File: config.mk
export PLATFORM = ihp-sg13g2
export DESIGN_NAME = id_ex_stage
export DESIGN_NICKNAME = d
export VERILOG_FILES = /design/src/rtl/pipe_pkg.sv /design/src/rtl/load_use_detect.sv /design/src/rtl/id_ex_stage.sv
export SDC_FILE = /design/constraint.sdc
export NUM_CORES = 1
export LEC_CHECK = 0
export ABC_AREA = 0
export BUFFER_PORTS_ARGS = -buffer_cell sg13g2_buf_2
export CELL_PAD_IN_SITES_DETAIL_PLACEMENT = 1
export CELL_PAD_IN_SITES_GLOBAL_PLACEMENT = 1
export CORE_MARGIN = 25
export CORE_UTILIZATION = 45
export DETAILED_ROUTE_END_ITERATION = 6
export PLACE_DENSITY_LB_ADDON = 0.1
export SLEW_MARGIN = 40
export SYNTH_ARGS = -nofsm -noshare
export SYNTH_HDL_FRONTEND = slang
export SYNTH_SLANG_ARGS = --single-unit
File: constraint.sdc
create_clock -name clk -period 1.7 [get_ports clk]
set_input_delay 0.34 -clock clk [delete_from_list [all_inputs] [get_ports clk]]
set_output_delay 0.34 -clock clk [all_outputs]
set_load 0.005 [all_outputs]
File: src/rtl/pipe_pkg.sv
// Shared types and constants for the ID/EX pipeline slice: the packed decoder
// control word, the bubble value and the ALU operation encodings.
package pipe_pkg;

  typedef struct packed {
    logic [1:0] memtoreg;
    logic       memwrite;
    logic       branch;
    logic [2:0] alu_ctrl;
    logic       alu_src;
    logic       regdst;
    logic       regwrite;
    logic       jump;
    logic       mem_read;
  } id_ctrl_t;

  localparam int CTRL_W = 12;

  localparam id_ctrl_t CTRL_BUBBLE = '0;

  localparam logic [2:0] ALU_ADD = 3'b010;
  localparam logic [2:0] ALU_SUB = 3'b110;
  localparam logic [2:0] ALU_AND = 3'b011;
  localparam logic [2:0] ALU_OR  = 3'b001;
  localparam logic [2:0] ALU_SLT = 3'b111;

  // rt is a true source operand unless the immediate replaces it, except that
  // stores and branches always read rt.
  function automatic logic ctrl_uses_rt(input logic alu_src, input logic memwrite,
                                        input logic branch);
    return ~alu_src | memwrite | branch;
  endfunction

endpackage

File: src/rtl/load_use_detect.sv
// Combinational load-use hazard compare between the load sitting in EX and
// the instruction currently in ID.
module load_use_detect
  import pipe_pkg::*;
#(
  parameter int REG_AW = 5
) (
  input  logic              i_ex_valid,
  input  logic              i_ex_mem_read,
  input  logic [REG_AW-1:0] i_ex_rt,
  input  logic              i_id_valid,
  input  logic              i_id_alu_src,
  input  logic              i_id_memwrite,
  input  logic              i_id_branch,
  input  logic [REG_AW-1:0] i_id_rs,
  input  logic [REG_AW-1:0] i_id_rt,
  output logic              o_hazard
);

  logic w_use_rt;
  logic w_rs_match;
  logic w_rt_match;
  logic w_load_in_ex;

  assign w_use_rt     = ctrl_uses_rt(i_id_alu_src, i_id_memwrite, i_id_branch);
  // A load into r0 never produces a value anyone can depend on.
  assign w_load_in_ex = i_ex_valid & i_ex_mem_read & (i_ex_rt != '0);
  assign w_rs_match   = (i_ex_rt == i_id_rs);
  assign w_rt_match   = w_use_rt & (i_ex_rt == i_id_rt);
  assign o_hazard     = w_load_in_ex & i_id_valid & (w_rs_match | w_rt_match);

endmodule

File: src/rtl/id_ex_stage.sv
// ID/EX pipeline register with load-use stall and flush bubble insertion.
// Optional saturating perf counters are enabled by defining ID_EX_PERF_CNT_EN.
module id_ex_stage
  import pipe_pkg::*;
#(
  parameter int DATA_W = 32,
  parameter int REG_AW = 5,
  parameter int CNT_W  = 16
) (
  input  logic              clk,
  input  logic              rst_n,
  input  logic              id_valid_i,
  input  logic [11:0]       id_ctrl_i,
  input  logic [DATA_W-1:0] id_pc4_i,
  input  logic [DATA_W-1:0] id_rs_data_i,
  input  logic [DATA_W-1:0] id_rt_data_i,
  input  logic [DATA_W-1:0] id_imm_i,
  input  logic [REG_AW-1:0] id_rs_i,
  input  logic [REG_AW-1:0] id_rt_i,
  input  logic [REG_AW-1:0] id_rd_i,
  input  logic              flush_i,
  input  logic              hold_i,
  output logic              stall_o,
  output logic              ex_valid_o,
  output logic [11:0]       ex_ctrl_o,
  output logic [DATA_W-1:0] ex_pc4_o,
  output logic [DATA_W-1:0] ex_rs_data_o,
  output logic [DATA_W-1:0] ex_rt_data_o,
  output logic [DATA_W-1:0] ex_imm_o,
  output logic [REG_AW-1:0] ex_rs_o,
  output logic [REG_AW-1:0] ex_rt_o,
  output logic [REG_AW-1:0] ex_rd_o,
  output logic [CNT_W-1:0]  stall_cnt_o,
  output logic [CNT_W-1:0]  flush_cnt_o
);

  id_ctrl_t          w_id_ctrl;
  logic              w_hazard;
  logic              w_bubble;

  logic              r_ex_valid;
  id_ctrl_t          r_ex_ctrl;
  logic [DATA_W-1:0] r_ex_pc4;
  logic [DATA_W-1:0] r_ex_rs_data;
  logic [DATA_W-1:0] r_ex_rt_data;
  logic [DATA_W-1:0] r_ex_imm;
  logic [REG_AW-1:0] r_ex_rs;
  logic [REG_AW-1:0] r_ex_rt;
  logic [REG_AW-1:0] r_ex_rd;

  assign w_id_ctrl = id_ctrl_t'(id_ctrl_i);

  load_use_detect #(
    .REG_AW(REG_AW)
  ) u_load_use_detect (
    .i_ex_valid   (r_ex_valid),
    .i_ex_mem_read(r_ex_ctrl.mem_read),
    .i_ex_rt      (r_ex_rt),
    .i_id_valid   (id_valid_i),
    .i_id_alu_src (w_id_ctrl.alu_src),
    .i_id_memwrite(w_id_ctrl.memwrite),
    .i_id_branch  (w_id_ctrl.branch),
    .i_id_rs      (id_rs_i),
    .i_id_rt      (id_rt_i),
    .o_hazard     (w_hazard)
  );

  // A flush squashes the ID instruction, so it also cancels any stall it caused.
  assign stall_o  = hold_i | (w_hazard & ~flush_i);
  assign w_bubble = flush_i | w_hazard;

  always_ff @(posedge clk) begin
    if (!rst_n) begin
      r_ex_valid   <= 1'b0;
      r_ex_ctrl    <= CTRL_BUBBLE;
      r_ex_pc4     <= '0;
      r_ex_rs_data <= '0;
      r_ex_rt_data <= '0;
      r_ex_imm     <= '0;
      r_ex_rs      <= '0;
      r_ex_rt      <= '0;
      r_ex_rd      <= '0;
    end else if (hold_i) begin
      r_ex_valid   <= r_ex_valid;
    end else if (w_bubble) begin
      r_ex_valid   <= 1'b0;
      r_ex_ctrl    <= CTRL_BUBBLE;
      r_ex_pc4     <= '0;
      r_ex_rs_data <= '0;
      r_ex_rt_data <= '0;
      r_ex_imm     <= '0;
      r_ex_rs      <= '0;
      r_ex_rt      <= '0;
      r_ex_rd      <= '0;
    end else begin
      r_ex_valid   <= id_valid_i;
      r_ex_ctrl    <= id_valid_i ? w_id_ctrl : CTRL_BUBBLE;
      r_ex_pc4     <= id_pc4_i;
      r_ex_rs_data <= id_rs_data_i;
      r_ex_rt_data <= id_rt_data_i;
      r_ex_imm     <= id_imm_i;
      r_ex_rs      <= id_rs_i;
      r_ex_rt      <= id_rt_i;
      r_ex_rd      <= id_rd_i;
    end
  end

  assign ex_valid_o   = r_ex_valid;
  assign ex_ctrl_o    = r_ex_ctrl;
  assign ex_pc4_o     = r_ex_pc4;
  assign ex_rs_data_o = r_ex_rs_data;
  assign ex_rt_data_o = r_ex_rt_data;
  assign ex_imm_o     = r_ex_imm;
  assign ex_rs_o      = r_ex_rs;
  assign ex_rt_o      = r_ex_rt;
  assign ex_rd_o      = r_ex_rd;

`ifdef ID_EX_PERF_CNT_EN
  logic             w_flush_take;
  logic             w_stall_take;
  logic [CNT_W-1:0] r_stall_cnt;
  logic [CNT_W-1:0] r_flush_cnt;

  assign w_flush_take = ~hold_i & flush_i;
  assign w_stall_take = ~hold_i & ~flush_i & w_hazard;

  // Both counters stick at all-ones rather than wrapping.
  always_ff @(posedge clk) begin
    if (!rst_n) begin
      r_stall_cnt <= '0;
      r_flush_cnt <= '0;
    end else begin
      if (w_stall_take && (r_stall_cnt != '1))
        r_stall_cnt <= r_stall_cnt + CNT_W'(1);
      if (w_flush_take && (r_flush_cnt != '1))
        r_flush_cnt <= r_flush_cnt + CNT_W'(1);
    end
  end

  assign stall_cnt_o = r_stall_cnt;
  assign flush_cnt_o = r_flush_cnt;
`else
  assign stall_cnt_o = '0;
  assign flush_cnt_o = '0;
`endif

endmodule
Yosys cells after proc, flatten, opt, wreduce, memory -nomap -nowiden. Index checks and enable logic that the tools add are counted.

Register bits: 156. Bits in latches: 0. RAM bits: 0. Memory bits (read-only): 0. Input bits: 160. Output and inout bits: 189. Memories: 0.

$add $sub $neg: 0. Multiply operators: 0. Divide/modulo/power cells: 0. Magnitude comparators: 0. Eq/ne operators: 2. Shift-type cells: 0. Multiplexer cells: 10. Bitwise logic cells: 13. Reduce and logical (&&, ||, !) cells: 1.

Operators by type and width (count): 2-to-1 mux 32 bit (4); 2-to-1 mux 12 bit (2); 2-to-1 mux 5 bit (3); == test 5 bit (2); bitwise AND 1 bit (6); bitwise OR 1 bit (5); nonzero test 5 bit (1); inverter 1 bit (2); 2-to-1 mux 1 bit (1).

Depth between registers and ports, before layout. Gate-level depths: netlist (run 1).

Word-level depth: 8. Depth in mapped cells: 8. Mapped depth without buffers: 4.

Modules after synthesis. A second synthesis (run 1) with hierarchy kept.

Cells, all modules: 720. Area total of the unflattened synthesis: 12069.4 sq um.

By module, submodules not included: id_ex_stage (instances 1, cells an instance 700, area each 11806.3 sq um); load_use_detect (instances 1, cells an instance 20, area each 263.1 sq um).

Worst setup path after synthesis (run 1). No wires, ideal clock.

Path type: input to output. From: in id_rt_i[2]. To: out stall_o. Arrival time: 0.990 ns. Data required time: 1.360 ns. Setup slack: 0.370 ns. Cell stages on the path: 6. Cells stage by stage: xor2_1 > nor4_2 > buf_8 > a22oi_1 > buf_2 > o21ai_1.

Longest elaborated chain between the ends: 6.

Ends and longest elaborated chain: start, declared (RTL line id_ex_stage.sv:19) `input logic [REG_AW-1:0] id_rt_i,`; == test 5 bit (RTL line load_use_detect.sv:29) `assign w_rt_match = w_use_rt & (i_ex_rt == i_id_rt);`; bitwise AND 1 bit (RTL line load_use_detect.sv:29); bitwise OR 1 bit (RTL line load_use_detect.sv:30) `assign o_hazard = w_load_in_ex & i_id_valid & (w_rs_match | w_rt_match);`; bitwise AND 1 bit (RTL line load_use_detect.sv:30); bitwise AND 1 bit (RTL line id_ex_stage.sv:69) `assign stall_o = hold_i | (w_hazard & ~flush_i);`; bitwise OR 1 bit (RTL line id_ex_stage.sv:69); end, declared (RTL line id_ex_stage.sv:23) `output logic stall_o,`.

Every way passes these cells.

Worst setup path in the final report (run 1).
From: reg r_ex_rt[2], in the netlist ex_rt_o[2]. To: out stall_o.

Longest elaborated chain between the ends: 6. Elaborated cells between the ends (all ways): 10.

Ends and longest elaborated chain: start, declared (RTL line id_ex_stage.sv:48) `logic [REG_AW-1:0] r_ex_rt;`; start signal, assigned (RTL line id_ex_stage.sv:103) `r_ex_rt <= id_rt_i;`; == test 5 bit or nonzero test 5 bit (tied branches) (RTL line load_use_detect.sv:29, load_use_detect.sv:27); bitwise AND 1 bit (on tied branches) (RTL line load_use_detect.sv:29, load_use_detect.sv:27); bitwise OR 1 bit or bitwise AND 1 bit (tied branches) (RTL line load_use_detect.sv:30); bitwise AND 1 bit (*) (RTL line load_use_detect.sv:30); bitwise AND 1 bit (*) (RTL line id_ex_stage.sv:69); bitwise OR 1 bit (*) (RTL line id_ex_stage.sv:69).

Every way passes the cells marked *; elsewhere a longest branch is shown, timed or not.

==> impl.org, run 1 <==
** Status
- Run status :: finished with violations
- Violated checks :: fanout limit

** GRT
- Pin count of the biggest net entering global routing :: 17
- GRT overflow :: 0
- Tot GR Track Use :: 0.113
- The initial antenna violation count came to 0.
- Number of global-route vias before repair :: 11600
- Global-route wire length before repair :: 86.3 mm

** Min path
- Hold crit path type :: input pin to flip-flop

** Setup path
- Of all nets on the critical path, the largest fanout is 5.
- R2R cell count :: 8
- In this run the worst setup path begins at ex_rt_o[2].
- Nature of the critical path startpoint :: flip-flop
- Arrival time of the worst setup path :: 1.29 ns
- The number of buffers and inverters on the critical path is 1.
- Worst reg2reg path endpoint :: ex_imm_o[12]
- The critical path goes through xor2_1, nor4_2, a22oi_1, o21ai_1, buf_2.
- Startpoint of the lowest-slack register-to-register path :: ex_rt_o[2]
- STA classifies the critical path endpoint as a primary output.
- In this run the number of cells on the critical path is 5.
- Delay contributed by the slowest stage of the critical path :: 0.21 ns
- CP max-delay cell :: sg13g2_dfrbpq_2
- Grouping stages by cell kind, the critical path spends the most delay in compound AO/OA/AOI/OAI gates.
- Worst R2R Setup Slack :: 0.21 ns
- The critical path ends at stall_o.
- Data required time at the worst endpoint :: 1.36 ns
- The critical path is of the flip-flop to primary output type.

** CTS
- Clock slew at the register clock pins of the worst setup and hold paths :: 0.03 ns
- TritonCTS built the clock tree.
- Clock tree synthesis inserted a total of 49 buffers.
- CTS Buffer Depth :: 3
- Post-CTS Hold Buffers :: 0
- The H-tree was split into 5 levels.
- Worst skew pair latency :: 0.37 ns
- Clk sink count :: 156
- The root buffer cell chosen for the clock tree is sg13g2_buf_8.

** Synth
- For this run, the number of Yosys warnings is 1.
- After synthesis, the netlist uses 26 different library cells.
- In this run the cell area of the synthesized design comes to 0.0194 mm2.
- Synthesis produced 1164 cells.
- Of the synthesized area, sequential elements account for 0.393.
- Synthesized area divided by synthesized cell count :: 16.7 um2
- Synthesis inferred 156 register bits.

** Floorplan
- Tap insertion was completed with 0 tapcells.
- Die width :: 258 um
- From bottom edge to top edge, the die measures 258 um.
- After floorplanning, the core was divided into 54 placement rows.
- Starting density of the core :: 0.459
- The die covers 0.0665 mm2.
- 349 I/O pins were placed.
- The floorplan step defined a core boundary enclosing 0.0423 mm2.

** Layout
- Leaving out fill and tap cells, the most frequent cell in the layout is sg13g2_buf_2.
- Layout Utilization :: 0.592
- The top cell types in the final layout, fill and taps aside, are sg13g2_buf_2 (340), sg13g2_buf_1 (276), sg13g2_tiehi (156), sg13g2_dfrbpq_1 (151), sg13g2_a22oi_1 (150).
- The number of antenna diodes in the final layout is 0.
- Post-synthesis to final-layout area growth :: 28.8%
- The final layout contains 1987 nets.
- Fraction of layout instances using a drive strength above 1 :: 0.227
- Number of non-filler instances in the completed layout :: 1829
- The finished cells cover 0.0250 mm2.

** Timing
- Setup violations remaining at the end of the flow were counted as 0.
- Setup repair after global routing could not meet its margin everywhere.
- Between clock sinks in the finished design, the worst skew comes to 0.00415 ns.
- Max Slew Vio Count :: 0
- For the final routed database, the setup TNS stands at 0 ns.
- The max-fanout violation count is 1.
- Slew at the pin closest to its max-slew limit :: 0.230 ns
- Fin crit period :: 1.63 ns
- Static timing analysis puts the maximum clock frequency at 613 MHz.
- Dividing the final minimum period by the clock period gives 0.959.
- Remaining max-slew budget at the tightest pin :: 0.908
- Final number of hold-violating endpoints :: 0

** Power and ir drop
- The share of total power dissipated in the clock network is 0.377.
- Of the total power, the share spent switching nets is 0.207.
- Power comes to 10900 uW.
- The analysis attributes to net switching a power of 2260 uW.
- Of the total power, combinational logic draws 0.129.
- Dividing total power by cell area gives a power density of 436 mW/mm2.
- The internal power of the cells totals 8660 uW.
- The share of total power dissipated in sequential elements is 0.494.
- The worst-case IR drop observed on VDD is 9.24 mV.
- Summed over all cells, the static leakage comes to 1.04 uW.

** Route
- The routed layout has 11300 vias.
- First-pass iteration count of the detailed router :: 4
- Number of violations reported at the end of detailed-routing iteration 0 :: 733
- Final ANT Viol Nets :: 0
- Using the TritonRoute via totals, the vias-per-cell ratio works out to 6.17.
- Wires add up to 59.0 mm.
- DRC violation count after routing :: 0
- Routed wire per std cell :: 32.3 um

** Placed design
- Routability congestion estimate :: 0.592
- In this run the tool buffered the top-level ports with 316 buffer cells.
- Placed wire-length estimate :: 47.6 mm
- Placed instance count :: 1772
- Summing all placed instances gives a cell area of 0.0235 mm2.

** Run
- The tool flagged a number of max-cap violations equal to 0.
-- registers in the layout (all words and copies together) (netlist names) --
name and flops:
ex_rt_o 5, ex_imm_o 32, ex_valid_o 1, ex_rd_o 5, ex_ctrl_o 12, ex_pc4_o 32, ex_rt_data_o 32, ex_rs_data_o 32
ex_rs_o 5
-- per-stage QoR --
stage	worst slack, ns	hold WS (ns)
global route	-0.0157	0.168
finish	0.0693	0.202
CTS	0.00315	0.172
detailed placement	0.0729	0.333
floorplan	0.370	0.325
global placement	0.0981	0.330
-- metal layers --
| layer | share of wire | track usage | wire [um] |
|---|---|---|---|
| Metal5 | 0 | 0 | 0 |
| Metal2 | 0.52 | 0.286 | 30500 |
| Metal4 | 0.041 | 0.00151 | 2400 |
| Metal3 | 0.44 | 0.178 | 26100 |
-- area by class of cell --
class	count	area [um2]
fill	2990	17300
multi-input combinational	796	9040
sequential	156	7650
timing repair buffer	635	5450
clock buffer	49	1500
tie	188	1360
clock inverter	4	21.8
inverter	1	5.44
-- power groups by stage --
| stage | clock [uW] | sequential, uW | combinational [uW] |
|---|---|---|---|
| detailed placement | 0 | 5440 | 1370 |
| global placement | 0 | 5430 | 1330 |
| CTS | 4150 | 5400 | 1390 |
| global route | 4340 | 5420 | 1540 |
| finish | 4120 | 5400 | 1400 |
| floorplan | 0 | 5400 | 824 |
-- worst min-delay path, cell delays in order --
cell             delay, ns
sg13g2_buf_2          0.06
sg13g2_nand3_1        0.04
sg13g2_a221oi_1       0.03
sg13g2_nand2b_1       0.07
-- synthesized netlist by cell type, drive strengths merged --
cell	count	share of area
a221oi	149	0.11
tiehi	1	0.00037
or2	1	0.00047
dfrbpq	156	0.39
xor2	10	0.0075
tielo	1	0.00037
and4	12	0.0090
nor3	1	0.00047
inv	1	0.00028
nand2b	149	0.070
and3	145	0.095
nand3	138	0.064
a21o	14	0.0091
nor4	1	0.0011
nor2	3	0.0011
nand4	11	0.0062
buf	209	0.14
a21oi	1	0.00047
and2	8	0.0037
o21ai	2	0.00093
or4	1	0.00075
a22oi	150	0.084
-- cells by family after synthesis --
| family | after synthesis | synth area share |
|---|---|---|
| other cells | 2 | 0.000747 |
| flops | 156 | 0.393 |
| xor+xnor | 10 | 0.00747 |
| buf+inv | 210 | 0.142 |
| simple gates | 470 | 0.251 |
| compound gates | 316 | 0.206 |
-- timing repair --
action / 4_1_cts / 5_1_grt
setup buffers: 0 / 4
setup endpoints to repair: 1 / 1
gates resized for setup: 0 / 6
pin swaps: 1 / 5
cloned: 0 / 0
hold endpoints to repair: 0 / 0
-- worst min-delay path by stage --
stage | slack (ns) | end | startpoint | depth (start not counted)
detailed placement | 0.33 | ex_rs_o[0] | ex_rs_o[0] | 2
global route | 0.17 | ex_imm_o[17] | id_imm_i[17] | 4
CTS | 0.17 | ex_imm_o[13] | id_imm_i[13] | 4
finish | 0.20 | ex_pc4_o[14] | id_pc4_i[14] | 4
global placement | 0.33 | ex_rt_data_o[16] | ex_rt_data_o[16] | 2
floorplan | 0.32 | ex_imm_o[0] | ex_imm_o[0] | 2
Power figures use the tool's default switching activity.
==> run 2, diff against run 1 <==
ABC_AREA = 1   (was 0)
CORE_UTILIZATION = 42   (was 45)
==> run 2 against run 1 <==
- the flow still finishes with violations (fanout limit)
- total power fell by 9.1%
- clock skew rose by 0.0025 ns
- register-to-register slack barely moved
- die area fell by 17%
- count of clock-buffer cells in the layout did not move
- critical path depth rose by 3
- sequential power fell by 4.1%
- final area fell by 21%
- first-iteration DRC count fell by 47%
- non-clock buffer count fell by 160
- utilization rose by 0.61 points
- critical endpoint unchanged
==> impl.org, run 2 <==
** Status
- Run status :: finished with violations (unchanged)
- Violated checks :: fanout limit (unchanged)

** Route
- The number of iterations in the first detailed-routing pass is 4 (unchanged).
- Final ANT Viol Nets :: 0 (unchanged)
- The per-cell routed wire length is 31.7 um (was 32.3 um).
- The amount of wire on Metal3 after detailed routing came to 19.8 mm (was 26.1 mm).
- Number of vias per cell :: 5.39 (was 6.17)
- The total wirelength of the detailed-routed design came to 43.4 mm (was 59.0 mm).
- Metal2 wire length :: 22.7 mm (was 30.5 mm)
- DRC violation count after routing :: 0 (unchanged)
- Number of vias in the routed layout :: 7391 (was 11300)
- Routed length on Metal4 :: 873 um (was 2.40 mm)
- Number of violations reported at the end of detailed-routing iteration 0 :: 387 (was 733)

** Floorplan
- Die height :: 234 um (was 258 um)
- The die area was 0.0549 mm2 (was 0.0665 mm2).
- Well Taps :: 0 (unchanged)
- The effective utilization at floorplan came to 0.429 (was 0.459).
- Die width :: 234 um (was 258 um)
- The number of standard-cell rows in the floorplan came to 48 (was 54).
- The placeable core region is 0.0333 mm2 (was 0.0423 mm2).
- # IOs :: 349 (unchanged)

** Timing
- The final critical-path share of the clock period came to 0.931 (was 0.959).
- Max Clock Skew :: 0.00662 ns (was 0.00415 ns)
- Number of max-fanout violations in the final report :: 1 (unchanged)
- Final number of hold-violating endpoints :: 0 (unchanged)
- Worst-case hold slack :: 0.152 ns (was 0.202 ns)
- The minimum period implied by the final worst setup slack came to 1.58 ns (was 1.63 ns).
- Remaining max-slew budget at the tightest pin :: 0.890 (was 0.908)
- The fmax came to 632 MHz (was 613 MHz).
- The count of final setup violators was 0 (unchanged).
- Setup slack after layout :: 0.117 ns (was 0.0693 ns)
- Setup repair after global routing missed its margin: yes (unchanged).
- Max Slew Vio Count :: 0 (unchanged)
- Slew at the pin closest to its max-slew limit :: 0.277 ns (was 0.230 ns)

** Synth
- Biggest area contributors in the synthesized netlist: sg13g2_dfrbpq_1 (54%), sg13g2_nand4_1 (12%), sg13g2_a21oi_2 (10%) (was sg13g2_dfrbpq_1 (39%), sg13g2_a221oi_1 (11%), sg13g2_and3_1 (9.5%)).
- The main flop type after synthesis was sg13g2_dfrbpq_1 (unchanged).
- The synthesized area divided by synthesized cell count was 18.3 um2 (was 16.7 um2).
- The post-synthesis mux area share was 0 (unchanged).
- The synthesized-area fraction occupied by and/or/nand/nor cells came to 0.209 (was 0.251).
- The largest family of logic cells by synthesized area is simple AND/OR/NAND/NOR gates (unchanged).
- Compound-Gate Fraction of Synth Area :: 0.139 (was 0.206)
- The cell area after synthesis is 0.0143 mm2 (was 0.0194 mm2).
- The number of warning messages in the yosys log came to 1 (unchanged).
- The share of the yosys chip area belonging to registers is 0.536 (was 0.393).
- Ranking of synthesized cells by instance count: sg13g2_nand2_1 (160), sg13g2_dfrbpq_1 (156), sg13g2_nand4_1 (155), sg13g2_a21oi_2 (100), sg13g2_buf_1 (71) (was sg13g2_dfrbpq_1 (156), sg13g2_a22oi_1 (150), sg13g2_a221oi_1 (149), sg13g2_nand2b_1 (149), sg13g2_and3_1 (145)).
- Instance count of the mapped netlist :: 778 (was 1164)
- Count of unique library cells instantiated by Yosys :: 23 (was 26)
- Dominant cell type by area after synthesis :: sg13g2_dfrbpq_1 (unchanged)
- Count leader, synth :: sg13g2_nand2_1 (was sg13g2_dfrbpq_1)
- The xor/xnor cell area share of the yosys netlist is 0.0102 (was 0.00747).
- The share of the synthesized area in the top cell type came to 0.536 (was 0.393).
- The number of storage elements in the synthesis netlist was 156 (unchanged).

** Placed design
- The last weighted congestion value of the routability-driven placer came to 0.585 (was 0.592).
- Placed wire-length estimate :: 35.6 mm (was 47.6 mm)
- Placed instance count :: 1316 (was 1772)
- The number of buffers inserted by port buffering came to 316 (unchanged).
- The worst-case setup slack after placement is 0.0444 ns (was 0.0729 ns).

** GRT
- The initial antenna violation count came to 0 (unchanged).
- Tot GR Track Use :: 0.103 (was 0.113)
- GRT overflow :: 0 (unchanged)
- Pin count of the biggest net entering global routing :: 17 (unchanged)
- The first-pass GRT wire length was 62.7 mm (was 86.3 mm).
- Number of global-route vias before repair :: 8210 (was 11600)

** Power and ir drop
- Power Dens Cells :: 499 mW/mm2 (was 436 mW/mm2)
- Max IR drop VDD :: 8.86 mV (was 9.24 mV)
- Leakage component of the power :: 0.826 uW (was 1.04 uW)

** CTS
- CTS Buf Count :: 49 (unchanged)
- The H-tree level count is 5 (unchanged).
- The number of hold buffers added after cts is 0 (unchanged).
- Root buffer cell :: sg13g2_buf_8 (unchanged)
- Clock slew at the register clock pins of the worst setup and hold paths :: 0.03 ns (about the same)
- Clk sink count :: 156 (unchanged)
- TritonCTS clock tree :: built (unchanged)
- The worst-case clock buffer depth was 3 (unchanged).
- Worst skew pair latency :: 0.37 ns (about the same)

** Setup path
- The required time at the endpoint of the critical path is 1.36 ns (about the same).
- The peak fanout along the critical path was 5 (unchanged).
- The slowest stage cell on the critical path is sg13g2_dfrbpq_2 (unchanged).
- Largest delay share family, worst path :: simple AND/OR/NAND/NOR gates (was compound AO/OA/AOI/OAI gates)
- Delay contributed by the slowest stage of the critical path :: 0.22 ns (was 0.21 ns)
- The combined buffer and inverter count along the critical path was 1 (unchanged).
- The worst path arrival time is 1.24 ns (was 1.29 ns).
- Category of the critical setup timing path :: flip-flop to primary output (unchanged)
- Nature of the critical path startpoint :: flip-flop (unchanged)
- Critical-path cell list :: xnor2_1, nand2_1, nor2_2, nand2_2, nand2_2, nand2_2, o21ai_1, buf_2 (was xor2_1, nor4_2, a22oi_1, o21ai_1, buf_2)
- The type of destination of the critical path is a primary output (unchanged).
- Cell type with the highest occurrence count on the critical path :: sg13g2_nand2_2

** Layout
- The layout overhead on the synthesized area came to 39.5% (was 28.8%).
- Leading cell type in the layout, fill and taps excluded :: sg13g2_buf_2 (unchanged)
- Sequential Area :: 0.00765 mm2 (about the same)
- The post-layout net count was 1530 (was 1987).
- The proportion of layout cells with a drive suffix above 1 is 0.370 (was 0.227).
- The number of antenna repair diodes came to 0 (unchanged).
- Footprint of the multi-input gates :: 0.00511 mm2 (was 0.00904 mm2)
- The end-of-flow core utilization is 0.598 (was 0.592).
- The fill cell total of the finished layout came to 2244 (was 2990).
- The post-route non-filler standard cell count is 1372 (was 1829).
- Commonest cells after routing, fill and taps aside :: sg13g2_buf_2 (332), sg13g2_nand2_1 (159), sg13g2_tiehi (156), sg13g2_nand4_1 (155), sg13g2_dfrbpq_1 (152) (was sg13g2_buf_2 (340), sg13g2_buf_1 (276), sg13g2_tiehi (156), sg13g2_dfrbpq_1 (151), sg13g2_a22oi_1 (150))

** Run
- Number of violations of the max-capacitance limit :: 0 (unchanged)

** Min path
- The path type of the worst min-delay path is input pin to flip-flop (unchanged).
run 2: repair_timing:
action	4_1_cts	5_1_grt
setup buffers	0	3
gates resized for setup	3	3
cloned	0	0
pin swaps	0	3
endpoints found under the setup margin	1	1
run 2: metrics by stage:
| step | total power [uW] | instance area [um2] | TNS [ns] |
|---|---|---|---|
| floorplan | 5530 | 15600 | 0 |
| global placement | 5890 | 18300 | 0 |
| detailed placement | 5900 | 18300 | 0 |
| CTS | 9980 | 19900 | 0 |
| global route | 10200 | 19900 | -0.0120 |
| finish | 9930 | 19900 | 0 |
run 2: area by class of cell:
cell class	count	area share
Sequential cell	156	0.385
Tie cell	188	0.0686
Inverter	3	0.000821
Clock inverter	4	0.00109
Timing Repair Buffer	475	0.212
Clock buffer	49	0.0756
Multi-Input combinational cell	497	0.257
run 2: power breakdown:
| group | total (uW) | switching (uW) | internal, uW |
|---|---|---|---|
| Clock | 4050 | 1250 | 2790 |
| Combinational | 698 | 400 | 298 |
| Sequential | 5180 | 46.4 | 5130 |
| Total | 9930 | 1700 | 8220 |
run 2: metal layers:
| metal | vias up | share of wire | track usage |
|---|---|---|---|
| Metal5 | - | 0.000046 | 0 |
| Metal4 | 2 | 0.020 | 0.00231 |
| Metal3 | 111 | 0.46 | 0.167 |
| Metal2 | 3412 | 0.52 | 0.251 |
| Metal1 | 3866 | - | - |
run 2: final timing paths:
kind                start           end  slack (ns)  cells past startpoint
max            ex_rt_o[3]       stall_o        0.12                      8
min          id_pc4_i[11]  ex_pc4_o[11]        0.15                      3
max reg2reg    ex_rt_o[2]    ex_rd_o[3]        0.21                     10
min reg2reg  ex_pc4_o[11]  ex_pc4_o[11]        0.30                      2
run 2: cell families (layout without fill, tap and decap cells):
family | Yosys count | count (layout)
other cells | 2 | 188
flops | 156 | 156
xor+xnor | 10 | 10
compound gates | 158 | 158
simple gates | 329 | 329
buf+inv | 123 | 531
run 2: worst min-delay path: stages:
cell and delay (ns):
sg13g2_buf_2 0.06, sg13g2_nand4_1 0.04, sg13g2_a21oi_1 0.05
==> run 3, diff against run 2 <==
GPL_TIMING_DRIVEN = 0   (was unset)
SLEW_MARGIN = 20   (was 40)
==> run 3 against run 2 <==
- the flow still finishes with violations (fanout limit)
- flip-flop and latch count did not move
- critical path depth rose by 2
- sequential share of layout area decreased by 1.7 points
- global-route usage increased by 0.94 points
- maximum frequency fell by 4.9%
==> impl.org, run 3 (synthesized netlist as in run 2, its figures left out) <==
** CTS
- The CTS tree was built (unchanged).
- The cell at the root of the clock tree is sg13g2_buf_8 (unchanged).
- The insertion delay to the later sink of the worst-skew pair is 0.38 ns (was 0.37 ns).
- The number of buffers created by CTS is 49 (unchanged).
- The worst-case clock buffer depth is 3 (unchanged).
- The H-tree level count came to 5 (unchanged).
- The number of hold buffers added after cts was 0 (unchanged).
- Clk sink count :: 156 (unchanged)
- Clock slew at the register clock pins of the worst setup and hold paths :: 0.03 ns (about the same)

** Route
- The total number of vias was 7702 (was 7391).
- Number of vias per cell :: 5.38 (was 5.39)
- The count of nets left with antenna violations after detail routing is 0 (unchanged).
- Aggregate routed wire length :: 46.9 mm (was 43.4 mm)
- Routed wire per std cell :: 32.7 um (was 31.7 um)
- The number of iterations in the first detailed-routing pass is 5 (was 4).
- The Metal2 routed wirelength after detailed routing is 25.1 mm (was 22.7 mm).
- DRC violation count after routing :: 0 (unchanged)
- The routed length on Metal4 was 936 um (was 873 um).
- The count of routing violations after the opening detailed-route iteration was 472 (was 387).
- The amount of wire on Metal3 after detailed routing was 20.9 mm (was 19.8 mm).

** Setup path
- Nature of the critical path startpoint :: flip-flop (unchanged)
- Maximum fanout along the worst path :: 5 (unchanged)
- Worst R2R Setup Slack :: 0.09 ns (was 0.21 ns)
- R2R cell count :: 12 (was 10)
- Data required time at the worst endpoint :: 1.36 ns (about the same)
- The type of the worst setup path is flip-flop to primary output (unchanged).
- Arrival time of the worst setup path :: 1.32 ns (was 1.24 ns)
- The type of destination of the critical path was a primary output (unchanged).

** Floorplan
- Die Footprint :: 0.0549 mm2 (unchanged)
- The top-level port count was 349 (unchanged).
- The effective utilization at floorplan came to 0.429 (unchanged).
- The number of well-tap cells placed came to 0 (unchanged).
- Core area :: 0.0333 mm2 (unchanged)
- The die boundary width came to 234 um (unchanged).
- The height of the chip is 234 um (unchanged).
- Number of core rows :: 48 (unchanged)

** Timing
- Maximum frequency from static timing analysis :: 601 MHz (was 632 MHz)
- Remaining max-slew budget at the tightest pin :: 0.883 (was 0.890)
- The minimum period implied by the final worst setup slack came to 1.66 ns (was 1.58 ns).
- The clock skew came to 0.0184 ns (was 0.00662 ns).
- Post-route clock period utilization :: 0.979 (was 0.931)
- Slew at the pin closest to its max-slew limit :: 0.294 ns (was 0.277 ns)
- The post-layout worst setup margin was 0.0357 ns (was 0.117 ns).
- The sum of negative setup slack is 0 ns (unchanged).
- Final number of hold-violating endpoints :: 0 (unchanged)
- The total count of max-transition violations in the final report is 0 (unchanged).
- Setup repair after global routing missed its margin :: yes (unchanged)
- The count of final setup violators is 0 (unchanged).
- The max-fanout violation count is 1 (unchanged).

** GRT
- The number of global-route vias before repair was 8561 (was 8210).
- Antenna violations before repair :: 0 (unchanged)
- GRT overflow :: 0 (unchanged)
- The largest net degree at the start of global routing was 17 (unchanged).
- The global routing usage summed across all routing layers is 0.112 (was 0.103).
- The first-pass GRT wire length came to 67.9 mm (was 62.7 mm).

** Layout
- The proportion of layout cells with a drive suffix above 1 is 0.376 (was 0.370).
- The most common cell after layout, fill and taps aside is sg13g2_buf_2 (unchanged).
- The post-layout net count is 1589 (was 1530).
- Post-synthesis to final-layout area growth :: 45.9% (was 39.5%)
- The number of antenna repair diodes was 0 (unchanged).
- Layout Utilization :: 0.625 (was 0.598)
- Commonest cells after routing, fill and taps aside :: sg13g2_buf_2 (354), sg13g2_nand2_1 (160), sg13g2_buf_1 (158), sg13g2_tiehi (156), sg13g2_nand4_1 (155) (was sg13g2_buf_2 (332), sg13g2_nand2_1 (159), sg13g2_tiehi (156), sg13g2_nand4_1 (155), sg13g2_dfrbpq_1 (152))

** Placed design
- Port Buffer Count :: 315 (was 316)
- Routability congestion estimate :: 0.584 (was 0.585)
- Worst-case setup slack after placement :: -0.592 ns (was 0.0444 ns)
- Placed wire-length estimate :: 38.0 mm (was 35.6 mm)

** Min path
- Hold Crit Depth :: 3 (unchanged)
- The path type of the worst min-delay path is input pin to flip-flop (unchanged).

** Power and ir drop
- The overall power consumption came to 9970 uW (was 9930 uW).
- The maximum ir drop on the vdd rail is 12.1 mV (was 8.86 mV).
- The power density relative to cell area came to 480 mW/mm2 (was 499 mW/mm2).
- Leakage component of the power :: 0.763 uW (was 0.826 uW)

** Status
- Run status: finished with violations (unchanged).
- Violated checks: fanout limit (unchanged).

** Run
- Number of violations of the max-capacitance limit :: 0 (unchanged)
==> run 3: final timing paths <==
check / start / end
max reg2reg: ex_rt_o[4] / ex_rs_data_o[4]
min reg2reg: ex_rs_data_o[16] / ex_rs_data_o[16]
max: ex_rt_o[1] / stall_o
min: id_imm_i[15] / ex_imm_o[15]
==> run 3: power breakdown <==
part | switching [uW] | total (uW) | internal (uW)
Sequential | 44.5 | 5180 | 5130
Combinational | 420 | 729 | 308
Clock | 1270 | 4070 | 2800
==> run 3: area by class of cell <==
| class | instances | area [um2] |
|---|---|---|
| Inverter | 3 | 16.3 |
| Fill cell | 2270 | 12500 |
| Tie cell | 188 | 1360 |
| Clock inverter | 4 | 21.8 |
| Timing Repair Buffer | 414 | 3620 |
| Clock buffer | 49 | 1500 |
| Multi-Input combinational cell | 497 | 5110 |
| Sequential cell | 156 | 7650 |
| Buffer | 120 | 1510 |
==> run 3: metrics by stage <==
stage | cell area (um2) | hold WS, ns | std cells
floorplan | 15600 | 0.285 | 964
global placement | 18500 | 0.287 | 1279
detailed placement | 19100 | 0.294 | 1364
CTS | 20800 | 0.131 | 1430
global route | 20800 | 0.0760 | 1431
finish | 20800 | 0.147 | 1431
==> run 3: what timing repair did <==
action / CTS / global route
pin swaps: 6 / 13
hold endpoints to repair: 0 / 0
setup buffers: 13 / 2
setup endpoints to repair: 81 / 27
resized for setup: 15 / 12
==> run 3: per-layer routing <==
layer   track usage  vias to the layer above  part of all wire
Metal5            0                        -                 0
Metal4     0.000398                        0             0.020
Metal3        0.177                      142              0.44
Metal2        0.283                     3566              0.54
Metal1            -                     3994                 -
==> run 3: critical path: stages, from the launching register on <==
cell	delay, ns
sg13g2_dfrbpq_2	0.21
sg13g2_xnor2_1	0.11
sg13g2_nand2_1	0.08
sg13g2_nor2_2	0.06
sg13g2_nand2_2	0.05
sg13g2_nand2_2	0.04
sg13g2_nand2_2	0.06
sg13g2_buf_8	0.09
sg13g2_buf_16	0.07
sg13g2_o21ai_1	0.09
sg13g2_buf_2	0.10
